<file path="src/rtl/pipeline_ctrl_pkg.sv">
// pipeline_ctrl_pkg: shared FSM encoding, forward-select codes and the forwarding rule.
package pipeline_ctrl_pkg;
   typedef enum logic [1:0] {RUN, MEM_WAIT, ERROR} state_t;
   localparam logic [1:0] FWD_REG = 2'b00;
   localparam logic [1:0] FWD_WB  = 2'b01;
   localparam logic [1:0] FWD_MEM = 2'b10;
   function automatic logic [1:0] fwd_sel(input logic [4:0] rs, input logic [4:0] mem_rd,
                                           input logic mem_we, input logic [4:0] wb_rd, input logic wb_we);
      return (mem_we && mem_rd != 5'd0 && mem_rd == rs) ? FWD_MEM :
             (wb_we && wb_rd != 5'd0 && wb_rd == rs) ? FWD_WB : FWD_REG;
   endfunction
endpackage

</file>
<file path="src/rtl/sat_counter.sv">
// sat_counter: up-counter that sticks at all-ones, cleared by asynchronous reset.
module sat_counter #(
   parameter int WIDTH = 16
) (
   input  logic             clk,
   input  logic             rst_n,
   input  logic             inc,
   output logic [WIDTH-1:0] count
);
   always_ff @(posedge clk or negedge rst_n)
      if (!rst_n) count <= '0;
      else if (inc && !(&count)) count <= count + 1'b1;
endmodule

</file>
<file path="src/rtl/pipeline_controller.sv">
// pipeline_controller: load-use/branch hazard control, operand forwarding and
// data-memory wait handling with timeout for a 5-stage pipeline.
module pipeline_controller
   import pipeline_ctrl_pkg::*;
#(
   parameter int MAX_WAIT = 255,
   parameter int CNT_W    = 16
) (
   input  logic             clk,
   input  logic             rst_n,
   input  logic [4:0]       id_rs1,
   input  logic [4:0]       id_rs2,
   input  logic [4:0]       idex_rs1,
   input  logic [4:0]       idex_rs2,
   input  logic [4:0]       idex_rd,
   input  logic             idex_memRead,
   input  logic [4:0]       exmem_rd,
   input  logic             exmem_regWrite,
   input  logic [4:0]       memwb_rd,
   input  logic             memwb_regWrite,
   input  logic             branch_taken,
   input  logic             dmem_req,
   input  logic             dmem_ready,
   output logic             pc_en,
   output logic             ifid_en,
   output logic             idex_en,
   output logic             exmem_en,
   output logic             ifid_flush,
   output logic             idex_flush,
   output logic             memwb_bubble,
   output logic [1:0]       forwardA,
   output logic [1:0]       forwardB,
   output logic [CNT_W-1:0] stall_cycles,
   output logic [CNT_W-1:0] flush_count,
   output logic             mem_error
);
   localparam int WW = $clog2(MAX_WAIT + 1);
   state_t        st, st_nxt;
   logic [WW-1:0] wcnt, wcnt_nxt;
   logic          load_use, br_fire;
   assign load_use  = idex_memRead && idex_rd != 5'd0 && (idex_rd == id_rs1 || idex_rd == id_rs2);
   assign mem_error = st == ERROR;
   assign forwardA  = rst_n ? fwd_sel(idex_rs1, exmem_rd, exmem_regWrite, memwb_rd, memwb_regWrite) : FWD_REG;
   assign forwardB  = rst_n ? fwd_sel(idex_rs2, exmem_rd, exmem_regWrite, memwb_rd, memwb_regWrite) : FWD_REG;
   always_ff @(posedge clk or negedge rst_n)
      if (!rst_n) begin
         st   <= RUN;
         wcnt <= '0;
      end else begin
         st   <= st_nxt;
         wcnt <= wcnt_nxt;
      end
   // The cycle that first sees a stalled access already freezes the pipe.
   always_comb begin
      st_nxt       = st;
      wcnt_nxt     = wcnt;
      br_fire      = 1'b0;
      pc_en        = 1'b1;
      ifid_en      = 1'b1;
      idex_en      = 1'b1;
      exmem_en     = 1'b1;
      ifid_flush   = 1'b0;
      idex_flush   = 1'b0;
      memwb_bubble = 1'b0;
      if (!rst_n) begin
         {pc_en, ifid_en, idex_en, exmem_en} = 4'b0000;
         {ifid_flush, idex_flush, memwb_bubble} = 3'b111;
      end else if (st == ERROR || (dmem_req && !dmem_ready && st == RUN) || (st == MEM_WAIT && !dmem_ready)) begin
         {pc_en, ifid_en, idex_en, exmem_en} = 4'b0000;
         memwb_bubble = 1'b1;
         if (st == RUN) begin
            st_nxt   = MEM_WAIT;
            wcnt_nxt = WW'(1);
         end else if (st == MEM_WAIT) begin
            st_nxt   = (int'(wcnt) + 1 >= MAX_WAIT) ? ERROR : MEM_WAIT;
            wcnt_nxt = wcnt + 1'b1;
         end
      end else if (st == MEM_WAIT) begin
         st_nxt   = RUN;
         wcnt_nxt = '0;
      end else if (branch_taken) begin
         ifid_flush = 1'b1;
         idex_flush = 1'b1;
         br_fire    = 1'b1;
      end else if (load_use) begin
         pc_en      = 1'b0;
         ifid_en    = 1'b0;
         idex_flush = 1'b1;
      end
   end
   sat_counter #(.WIDTH(CNT_W)) u_stall (.clk(clk), .rst_n(rst_n), .inc(!pc_en), .count(stall_cycles));
   sat_counter #(.WIDTH(CNT_W)) u_flush (.clk(clk), .rst_n(rst_n), .inc(br_fire), .count(flush_count));
endmodule

</file>
<file path="config.mk">
export PLATFORM = ihp-sg13g2
export DESIGN_NAME = pipeline_controller
export DESIGN_NICKNAME = d
export VERILOG_FILES = /design/src/rtl/pipeline_ctrl_pkg.sv /design/src/rtl/sat_counter.sv /design/src/rtl/pipeline_controller.sv
export SDC_FILE = /design/constraint.sdc
export NUM_CORES = 1
export LEC_CHECK = 0
export ABC_AREA = 1
export BUFFER_PORTS_ARGS = -buffer_cell sg13g2_buf_2
export CAP_MARGIN = 10
export CORE_MARGIN = 30
export CORE_UTILIZATION = 40
export CTS_BUF_LIST = sg13g2_buf_8 sg13g2_buf_16
export DETAILED_ROUTE_END_ITERATION = 10
export GPL_TIMING_DRIVEN = 0
export PLACE_DENSITY_LB_ADDON = 0.25
export SLEW_MARGIN = 20
export SYNTH_ARGS = -nofsm -noshare
export SYNTH_HDL_FRONTEND = slang
export SYNTH_SLANG_ARGS = --single-unit
</file>
<file path="constraint.sdc">
create_clock -name clk -period 3.4 [get_ports clk]
set_input_delay 0.17 -clock clk [delete_from_list [all_inputs] [get_ports clk]]
set_output_delay 0.17 -clock clk [all_outputs]
set_load 0.03 [all_outputs]
</file>
---- Yosys cells after proc, flatten, opt, wreduce, memory -nomap -nowiden ----
Index checks and enable logic that the tools add are counted.
storage, ports and cells
  register bits after elaboration ......... 42
  output and inout port bits .............. 44
cells by class
  add/subtract/negate cells ............... 4
  order comparisons ....................... 1
  equality and inequality tests ........... 8
  multiplexer cells ....................... 34
  reductions and logical operators ........ 29
operator list
  kind                                                                   count
  16-bit by 1-bit adder with 16-bit output, second input constant        2
  8-bit 2-to-1 mux                                                       4
  16-bit AND reduction                                                   2
  5-bit == test                                                          6
  1-bit 2-to-1 mux                                                       21
  2-bit 2-to-1 mux                                                       9
  5-bit nonzero test                                                     3
  1-bit logical AND                                                      13
  8-bit by 1-bit adder with 9-bit output, second input constant          1
  9-bit by 8-bit >= comparator with 1-bit output, second input constant  1
  8-bit by 1-bit adder with 8-bit output, second input constant          1
  1-bit logical NOT                                                      4
  2-bit nonzero test                                                     2
  1-bit logical OR                                                       3
  3-bit AND reduction                                                    1
  2-bit by 1-bit == test with 1-bit output, second input constant        1
  2-bit == test, second input constant                                   1
  2-bit logical NOT                                                      1

---- Logic depth before layout (Yosys ltp) ----
Gate-level depths: netlist of run 1.
  depth in word-level cells ............... 10
  depth in mapped cells ................... 12

---- Cells and area by module ----
From an unflattened synthesis of run 1, not the netlist that was laid out.
unflattened totals
  cells, all modules ...................... 370
  area total of the unflattened synthesis .. 5,138.3 um^2
by module, submodules not included
  module               times used  cells each  area an instance (um^2)  seq. area each (um^2)
  sat_counter          2           107         1,627.5                  783.8
  pipeline_controller  1           156         1,883.3                  489.9

---- Least setup slack after synthesis of run 1 ----
Ideal clock, no wire load.
  path kind ............................... register to register
  start ................................... register u_flush.count[0]
  end ..................................... register u_flush.count[4]
  setup time .............................. 0.118 ns
  arrival ................................. 1.609 ns
  path slack .............................. 1.672 ns
  stages on the path, launching flop included .. 13
  clock period less this slack ............ 1.728 ns
  path through ............................ dfrbpq_1 nand2_2 nor3_2 nand4_1 nor3_2 nand3_1 nor3_2 nand3_1 buf_4 nand2_2 buf_8 nand2_1 nand2_1
between the ends
  word-level cells in the longest chain between the ends .. 3
  elaborated cells on any way between the ends .. 4
  those cells by class .................... add/sub: 1; reduce/logical: 3
RTL lines
  what                                                                                              RTL line           text
  start: declaration                                                                                sat_counter.sv:8   output logic [WIDTH-1:0] count
  start signal: assignment                                                                          sat_counter.sv:12  else if (inc && !(&count)) count <= count + 1'b1;
  parallel branches: the longest is 3 deep, another holds 16-bit by 1-bit adder with 16-bit output  -
Parallel ways; which one is timed is not known.
A chain may end at the register's enable or synchronous reset.

---- Final worst setup path of run 1 ----
  start ................................... input port rst_n
  end ..................................... output port idex_flush
between the ends
  word-level cells in the longest chain between the ends .. 1
RTL lines
  what                RTL line                   text
  start: declaration  pipeline_controller.sv:10  input logic rst_n,
  1-bit 2-to-1 mux    pipeline_controller.sv:65  if (!rst_n) begin
  end: declaration    pipeline_controller.sv:29  output logic idex_flush,
No other way between the ends.

==> flow_metrics.tcl, run 1 <==
set metrics [dict create \
    outcome "complete, no violations" \
    num_vias 2564 \
    syn2layout_area_growth_pct 22.9 \
    grt_pass1_vias 2686 \
    synth_area_leader_cell "dfrbpq_1" \
    synth.distinct_cells 27 \
    total_power_mw 1.36 \
    cts_sinks 42 \
    clk_pin_slew_ns 0.03 \
    synth_common_cells "nand2_1, nand3_1, dfrbpq_1, inv_1, xnor2_1" \
    crit_arrival_ns 2.11 \
    hp-class "in2reg" \
    gr-total-overflow 0 \
    portBuffers 86 \
    gp_congestion 0.596 \
    cap_viol_max_count 0 \
    p_seq_frac 0.567 \
    finalMaxSlewViolations 0 \
    ctsRootBufferMaster "buf_8" \
    num-nets-final 507 \
    synth-xor-area-share 0.126 \
    synthFlopType "dfrbpq_1" \
    track_usage 0.0540 \
    io_pins 87 \
    p_per_area_nw_per_um2 224 \
    synth_comb_area_leader "simple AND/OR/NAND/NOR gates" \
    p_leak_nw 409 \
    ctsResizeCount 0 \
    finalHoldViolations 0 \
    switching_share 0.237 \
    synth_mux_area_frac 0 \
    die_h_um 171 \
    path_class "in2out" \
    synthesis.area_um2 4950 \
    synth_cells 352 \
    core-area_um2 12200 \
    fp-row-count 29 \
    hold_ws_ns 0.291 \
    worst_pin_slew_ns 0.268 \
    hold_depth 5 \
    synth-simple-area-share 0.349 \
    finalCriticalPeriod_ns 2.28 \
    drc_errors 0 \
    reg2reg_depth 13 \
    cts_made_buffers 9 \
    ys_warn_count 1 \
    rsz0062_at_grt "false" \
    max_stage_delay_ns 0.25 \
    cts_tree "built" \
    fin_crit_sh 0.670 \
    relSlewSlack 0.893 \
    dp_slack_ns 1.07 \
    ys_seq_area_frac 0.416 \
    drv_fanout 0 \
    cp_max_fo 8 \
    end_kind "output port" \
    setup_ws_ns 1.12 \
    worst_path_most_repeated_cell "buf_1" \
    crit_slowest_cell "buf_1" \
    yosys-top-cells-area "dfrbpq_1, nand2_1, nand3_1, xnor2_1, xor2_1" \
    finalSetupViolations 0 \
    nFillCells 734 \
    crit_required_ns 3.23 \
    wirelength_um 11500 \
    ant_nets 0 \
    diodes 0 \
    insertion_delay_ns 0.17 \
    startpoint_type "primary input" \
    drive_above_1_share 0.241 \
    skew_ns 0.00326 \
    grt_max_degree 9 \
    grt_first_pass_wirelength_um 17500 \
    p_switching_mw 0.323 \
    peakVddDrop_mv 4.43 \
    power.internal_mw 1.04 \
    nWellTaps 0 \
    cp_cell_sequence "buf_2 -> buf_1 -> buf_1 -> inv_1 -> nor2_1 -> nand2_1 -> nor2_2 -> buf_1 -> buf_1 -> buf_1 -> nor2_1 -> o21ai_1 -> buf_2" \
    cts_buffer_depth 2 \
    start_util 0.407 \
    synth_compound_area_frac 0.0429 \
    die_area_um2 29300 \
    drt_iter0_drc 132 \
    fmax_ghz 0.439 \
    wl_per_cell_um 24.5 \
    viasPerCell 5.48 \
    fp.dieW_um 171 \
    synth_top_area_share 0.416 \
    htree_levels 3 \
    yosysMostFrequentCell "nand2_1" \
    synth_nets 395 \
    tns_ns 0 \
    clockPowerShare 0.247 \
    first_pass_iters 4 \
    hold_buffers 0 \
    ys_ff_latch 42 \
    post-cts-setup-buffers 0 \
    grt_antenna_before_repair 0 \
    comb_power_share 0.185 \
    dp_hpwl_um 9430 \
    syn_area_per_cell_um2 14.1 \
]
==> metrics by stage <==
stage	area [um^2]	instances	util
floorplan	4950	352	-
global placement	5730	438	0.471
detailed placement	5840	453	0.480
CTS	6080	468	0.501
global route	6080	468	0.501
finish	6080	468	0.501
==> power by group through the flow <==
stage	Combinational, mW	Sequential, mW	Clock [mW]
floorplan	0.111	0.815	0
global placement	0.244	0.775	0
detailed placement	0.252	0.776	0
CTS	0.254	0.772	0.342
global route	0.273	0.776	0.361
finish	0.252	0.771	0.336
==> layout by cell type, fill, tap and decap left out, types with 5 or more instances in the layout <==
cell,netlist,routed
buf_8,2,11
nand4_1,5,5
nand2_1,70,70
buf_2,1,87
inv_1,37,43
nor3_2,6,6
dfrbpq_1,42,42
nand3_1,43,43
buf_1,4,19
nand2_2,5,5
nor2_1,19,19
nor3_1,12,12
xnor2_1,22,22
nor2b_1,17,17
a21oi_1,9,9
nor4_1,5,5
xor2_1,21,21
o21ai_1,13,13
==> cell families (layout without fill, tap and decap cells) <==
kind of cell / Yosys count / count (layout)
xor gates and xnor gates: 43 / 43
AOI/OAI and AO/OA: 23 / 23
buffers and inverters: 47 / 163
and+or+nand+nor: 197 / 197
DFF: 42 / 42
==> layer usage <==
metal | GRT usage | routed length (um) | vias up
Metal4 | 0 | 108 | 0
Metal1 | - | - | 1398
Metal5 | 0 | 0 | -
Metal2 | 0.128 | 5890 | 1140
Metal3 | 0.0918 | 5460 | 26
==> final timing paths <==
check | start | slack [ns] | endpoint
min in group asynchronous | rst_n | 0.46 | u_flush.count[11]
max in group asynchronous | rst_n | 2.64 | u_flush.count[1]
hold reg to reg | u_stall.count[8] | 0.30 | u_stall.count[8]
setup reg to reg | u_stall.count[0] | 1.26 | u_stall.count[6]
hold / removal | branch_taken | 0.29 | u_flush.count[5]
setup / recovery | rst_n | 1.12 | idex_flush
==> worst max-delay path, delay by kind of cell <==
family / cells / cell delay [ns]
AO/OA/AOI/OAI: 1 / 0.05
buffers and inverters: 8 / 1.35
AND/OR/NAND/NOR: 4 / 0.54
==> area by class of cell <==
| type | count | area (um^2) | share of cell area |
|---|---|---|---|
| buffer | 10 | 129 | 0.0212 |
| clock buffer | 9 | 212 | 0.0349 |
| clock inverter | 6 | 32.7 | 0.00537 |
| inverter | 37 | 201 | 0.0331 |
| multi-input combinational | 263 | 2560 | 0.421 |
| sequential | 42 | 2060 | 0.338 |
| timing repair buffer | 101 | 889 | 0.146 |
==> registers in the layout, summed over array words and instances, names as in the netlist <==
name and flops:
st 2, u_flush.count 16, u_stall.count 16, wcnt 8
Note: power is estimated with default switching activity, not from simulation.
==> inputs of run 2 (changes only) <==
==> constraint.sdc (replaced) <==
create_clock -name clk -period 2 [get_ports clk]
set_input_delay 0.1 -clock clk [delete_from_list [all_inputs] [get_ports clk]]
set_output_delay 0.1 -clock clk [all_outputs]
set_load 0.03 [all_outputs]
==> run 2 against run 1 <==
Effect of this change: total power grew 71%; global-route usage about the same; register-to-register slack got worse by 1.1 ns; clock skew about the same; via count is 3.3% higher; worst hold slack got worse by 0.069 ns; first-iteration DRC count down 4.5%; clock power grew 69%; critical path depth up 1.
==> flow_metrics.tcl, run 2 (synthesized netlist as in run 1, its figures left out) <==
set metrics [dict create \
    path_class "reg2reg" \
    drv_fanout 0 \
    cap_viol_max_count 0 \
    syn2layout_area_growth_pct 26.9 \
    grt_max_degree 9 \
    wirelength_um 11800 \
    clk_pin_slew_ns 0.03 \
    nFillCells 726 \
    drive_above_1_share 0.251 \
    fin_util 0.517 \
    hp-class "in2reg" \
    finalCriticalPeriod_ns 1.85 \
    num-nets-final 529 \
    cts_tree "built" \
    final_common_cell "buf_2" \
    finalMaxSlewViolations 0 \
    crit_arrival_ns 1.91 \
    cp_max_fo 8 \
    layout_common_cells "buf_2, nand2_1, inv_1, nand3_1, dfrbpq_1" \
    worst_path_most_repeated_cell "nor3_2" \
    outcome "complete, no violations" \
    r2r_setup_slack_ns 0.15 \
    die_h_um 171 \
    end_kind "flop" \
    fmax_ghz 0.540 \
    metal3_length_um 5580 \
    insertion_delay_ns 0.17 \
    dpl_cell_area_um2 5840 \
    metal2_length_um 6080 \
    viasPerCell 5.40 \
    cts_buffer_depth 2 \
    fp-row-count 29 \
    nWellTaps 0 \
    metal2_usage 0.130 \
    crit_family "simple AND/OR/NAND/NOR gates" \
    portBuffers 86 \
    cp_cell_sequence "nand2_2 -> nor3_2 -> nand4_1 -> buf_2 -> nor3_2 -> nand3_1 -> nor3_2 -> nand3_1 -> buf_2 -> nand2_2 -> buf_8 -> buf_4 -> nand2_1 -> nand2_1" \
    busiest_layer "Metal2" \
    io_pins 87 \
    htree_levels 3 \
    ctsRootBufferMaster "buf_8" \
    drt_iter0_drc 126 \
    worst-path-buf-inv 4 \
    gp_congestion 0.596 \
    skew_ns 0.00290 \
    ant_nets 0 \
    first_pass_iters 4 \
    die_area_um2 29300 \
    diodes 0 \
    drc_errors 0 \
    cts_made_buffers 9 \
    wl_per_cell_um 24.1 \
    tns_ns 0 \
    finalSetupViolations 0 \
    core-area_um2 12200 \
    relSlewSlack 0.894 \
    crit_required_ns 2.05 \
    start_util 0.407 \
    p_leak_nw 399 \
    peakVddDrop_mv 7.41 \
    fin_crit_sh 0.926 \
    grt_antenna_before_repair 0 \
    worst_pin_slew_ns 0.266 \
    fin_area_um2 6280 \
    gr-total-overflow 0 \
    cts_sinks 42 \
    fp.dieW_um 171 \
    grt_pass1_vias 2709 \
    metal4_usage 0 \
    finalHoldViolations 0 \
    num_vias 2648 \
    top_regs "u_flush.count: 16 flops, u_stall.count: 16 flops, wcnt: 8 flops" \
    p_per_area_nw_per_um2 370 \
    grtUsagemetal3 0.0921 \
    crit_slowest_cell "dfrbpq_2" \
    rr_startpoint "u_stall.count[0]" \
    startpoint_type "flop" \
    dp_hpwl_um 9430 \
    grt_first_pass_wirelength_um 17700 \
    routed-wl-metal4_um 161 \
    track_usage 0.0545 \
    cp-startpoint "u_stall.count[0]" \
    hp-start "branch_taken" \
    max_stage_delay_ns 0.22 \
]
run 2: changes by cell type in the layout (fill, tap and decap cells not counted), sizes merged:
| cell | previous run | this run |
|---|---|---|
| buf | 120 | 142 |
run 2: worst reg2reg max path: stages, from the launching register on:
cell	delay (ns)
dfrbpq_2	0.22
nand2_2	0.07
nor3_2	0.18
nand4_1	0.13
buf_2	0.12
nor3_2	0.15
nand3_1	0.15
nor3_2	0.14
nand3_1	0.10
buf_2	0.12
nand2_2	0.07
buf_8	0.10
buf_4	0.11
nand2_1	0.05
nand2_1	0.04
run 2: final timing paths:
kind	end	cells after the start
min in group asynchronous	wcnt[0]	3
max in group asynchronous	u_flush.count[1]	3
worst max register to register	u_stall.count[6]	14
worst max-delay path	u_stall.count[6]	14
worst min register to register	u_stall.count[8]	2
worst min-delay path	u_flush.count[5]	5
run 2: what timing repair did:
| action | in CTS | in global routing |
|---|---|---|
| setup endpoints to repair | 18 | 20 |
| hold buffers | 0 | 0 |
| pin swaps | 5 | 10 |
| setup buffers | 6 | 16 |
| resized for setup | 3 | 9 |
run 2: per-stage QoR:
stage / hold WS [ns] / instances / total power, mW / setup WS (ns)
finish: 0.222 / 490 / 2.32 / 0.148
global route: 0.225 / 490 / 2.42 / -0.0297
CTS: 0.211 / 474 / 2.33 / 0.0131
detailed placement: 0.290 / 453 / 1.75 / -0.191
global placement: 0.286 / 438 / 1.73 / -0.0647
floorplan: 0.197 / 352 / 1.57 / 0.272
run 2: layout make-up:
class                   instances  area (um^2)  share of cell area
plain buffers                  10          129              0.0205
clock buffers                   9          212              0.0338
clock inverters                 6         32.7             0.00520
inverters                      37          201              0.0321
multi-input cells             263         2570               0.409
flip-flops and latches         42         2060               0.329
repair buffers                123         1080               0.171
run 2: where the power goes:
group | internal [mW] | switching (mW)
sequential | 1.25 | 0.0664
combinational | 0.186 | 0.252
clock | 0.340 | 0.230
total | 1.77 | 0.548
run 2: per-layer routing:
layer	vias to the layer above	share of wire
Metal4	0	0.014
Metal3	46	0.47
Metal1	1444	-
Metal5	-	0
Metal2	1158	0.51
==> inputs of run 3 (changes only) <==
--- a/config.mk
+++ b/config.mk
@@ -9,7 +9,7 @@
 export BUFFER_PORTS_ARGS = -buffer_cell sg13g2_buf_2
 export CAP_MARGIN = 10
 export CORE_MARGIN = 30
-export CORE_UTILIZATION = 40
+export CORE_UTILIZATION = 48
 export CTS_BUF_LIST = sg13g2_buf_8 sg13g2_buf_16
 export DETAILED_ROUTE_END_ITERATION = 10
 export GPL_TIMING_DRIVEN = 0
==> run 3 against run 2 <==
Effect of this change: register-to-register slack got worse by 0.05 ns; final cell count fell by 0.61%; sequential share of layout area rose by 0.15 points; critical path depth did not move; flip-flop and latch count did not move; worst setup slack got worse by 0.048 ns; core utilization rose by 11 points; via count fell by 0.45%; wire length fell by 1.2%; final area fell by 0.55%; die area fell by 11%; sequential power barely moved; critical path type unchanged; largest cell class unchanged.
==> flow_metrics.tcl, run 3 (synthesized netlist as in run 1, its figures left out) <==
set metrics [dict create \
    outcome "complete, no violations" \
    drive_above_1_share 0.251 \
    nWellTaps 0 \
    ant_nets 0 \
    top_regs "u_flush.count: 16 flops, u_stall.count: 16 flops, wcnt: 8 flops" \
    clk_pin_slew_ns 0.03 \
    p_switching_mw 0.541 \
    multi_input_area_um2 2570 \
    num-nets-final 526 \
    die_area_um2 26100 \
    grt_first_pass_wirelength_um 17200 \
    switching_share 0.234 \
    hp-class "in2reg" \
    crit_arrival_ns 1.95 \
    finalMaxSlewViolations 0 \
    cts_tree "built" \
    nFillCells 553 \
    p_seq_frac 0.568 \
    worst_path_most_repeated_cell "nor3_2" \
    io_pins 87 \
    power.internal_mw 1.77 \
    seq_area_um2 2060 \
    fmax_ghz 0.526 \
    cp_cell_sequence "nand2_2 -> nor3_2 -> nand4_1 -> buf_2 -> nor3_2 -> nand3_1 -> nor3_2 -> nand3_1 -> buf_4 -> nand2_2 -> buf_8 -> buf_2 -> nand2_1 -> nand2_1" \
    ctsRootBufferMaster "buf_8" \
    die_h_um 162 \
    drv_fanout 0 \
    cts_made_buffers 9 \
    gp_congestion 0.582 \
    grt_max_degree 9 \
    htree_levels 3 \
    worst_pin_slew_ns 0.283 \
    comb_power_share 0.186 \
    dp_hpwl_um 9450 \
    finalSetupViolations 0 \
    relSlewSlack 0.887 \
    fp.dieW_um 162 \
    core-area_um2 9950 \
    path_class "reg2reg" \
    drc_errors 0 \
    worst-path-buf-inv 4 \
    end_kind "flop" \
    insertion_delay_ns 0.17 \
    cap_viol_max_count 0 \
    skew_ns 0.00300 \
    cp_max_fo 8 \
    crit_slowest_cell "dfrbpq_1" \
    finalNonFillerCells 487 \
    gr-total-overflow 0 \
    clockPowerShare 0.247 \
    fp-row-count 26 \
    syn2layout_area_growth_pct 26.2 \
    track_usage 0.0591 \
    drt_iter0_drc 230 \
    p_per_area_nw_per_um2 370 \
    peakVddDrop_mv 4.71 \
    first_pass_iters 4 \
    final_common_cell "buf_2" \
    setup_ws_ns 0.100 \
    cts_buffer_depth 2 \
    grt_antenna_before_repair 0 \
    diodes 0 \
    max_stage_delay_ns 0.23 \
    crit_family "simple AND/OR/NAND/NOR gates" \
    start_util 0.497 \
    num_vias 2636 \
    fin_crit_sh 0.950 \
    startpoint_type "flop" \
    crit_required_ns 2.05 \
    grt_pass1_vias 2657 \
    placed_cells 453 \
    viasPerCell 5.41 \
    layout_common_cells "buf_2, nand2_1, inv_1, nand3_1, dfrbpq_1" \
    cts_sinks 42 \
    p_leak_nw 262 \
    portBuffers 86 \
    dp_slack_ns -0.167 \
    finalCriticalPeriod_ns 1.90 \
    finalHoldViolations 0 \
    wirelength_um 11700 \
    wl_per_cell_um 24.0 \
]
-- run 3: final timing paths --
| check | from | to | slack (ns) | depth (start not counted) |
|---|---|---|---|---|
| worst max-delay path | u_flush.count[0] | u_flush.count[8] | 0.10 | 14 |
| worst min-delay path | branch_taken | u_flush.count[5] | 0.22 | 5 |
| worst max register to register | u_flush.count[0] | u_flush.count[8] | 0.10 | 14 |
| worst min register to register | u_stall.count[3] | u_stall.count[3] | 0.30 | 2 |
| max in group asynchronous | rst_n | u_stall.count[3] | 1.36 | 3 |
| min in group asynchronous | rst_n | wcnt[0] | 0.26 | 2 |
-- run 3: repair_timing --
action	4_1_cts	5_1_grt
setup buffers	5	14
gates resized for setup	2	6
endpoints found under the setup margin	18	18
pin swaps	4	9
hold buffers	0	0
-- run 3: worst min-delay path, stage by stage --
cell	delay, ns
buf_2	0.06
inv_1	0.05
nor2_2	0.06
nand3_1	0.05
nand2_1	0.04
-- run 3: layout make-up --
class,count,area share
Inverter,37,0.0322
Sequential cell,42,0.330
Timing Repair Buffer,120,0.167
Buffer,10,0.0206
Multi-Input combinational cell,263,0.411
Clock inverter,6,0.00523
Clock buffer,9,0.0340
-- run 3: per-stage QoR --
step | TNS (ns) | cell area (um^2) | util | power (mW) | hold WS [ns]
after floorplan | 0 | 4950 | - | 1.57 | 0.197
after global placement | -0.142 | 5730 | 0.576 | 1.73 | 0.287
after detailed placement | -1.66 | 5840 | 0.587 | 1.75 | 0.288
after CTS | 0 | 6130 | 0.616 | 2.33 | 0.209
after global routing | -0.143 | 6250 | 0.627 | 2.41 | 0.220
final | 0 | 6250 | 0.627 | 2.31 | 0.217
-- run 3: power by group through the flow --
stage / registers, mW / logic [mW] / clock network, mW
finish: 1.31 / 0.429 / 0.570
global route: 1.32 / 0.466 / 0.619
CTS: 1.31 / 0.433 / 0.584
detailed placement: 1.32 / 0.431 / 0
global placement: 1.32 / 0.416 / 0
floorplan: 1.39 / 0.189 / 0
-- run 3: per-layer routing --
metal,share of wire,up-vias,global-route usage,wire length [um]
Metal1,-,1443,-,-
Metal3,0.44,48,0.0946,5170
Metal4,0.022,0,0,256
Metal5,0,-,0,0
Metal2,0.54,1145,0.148,6250
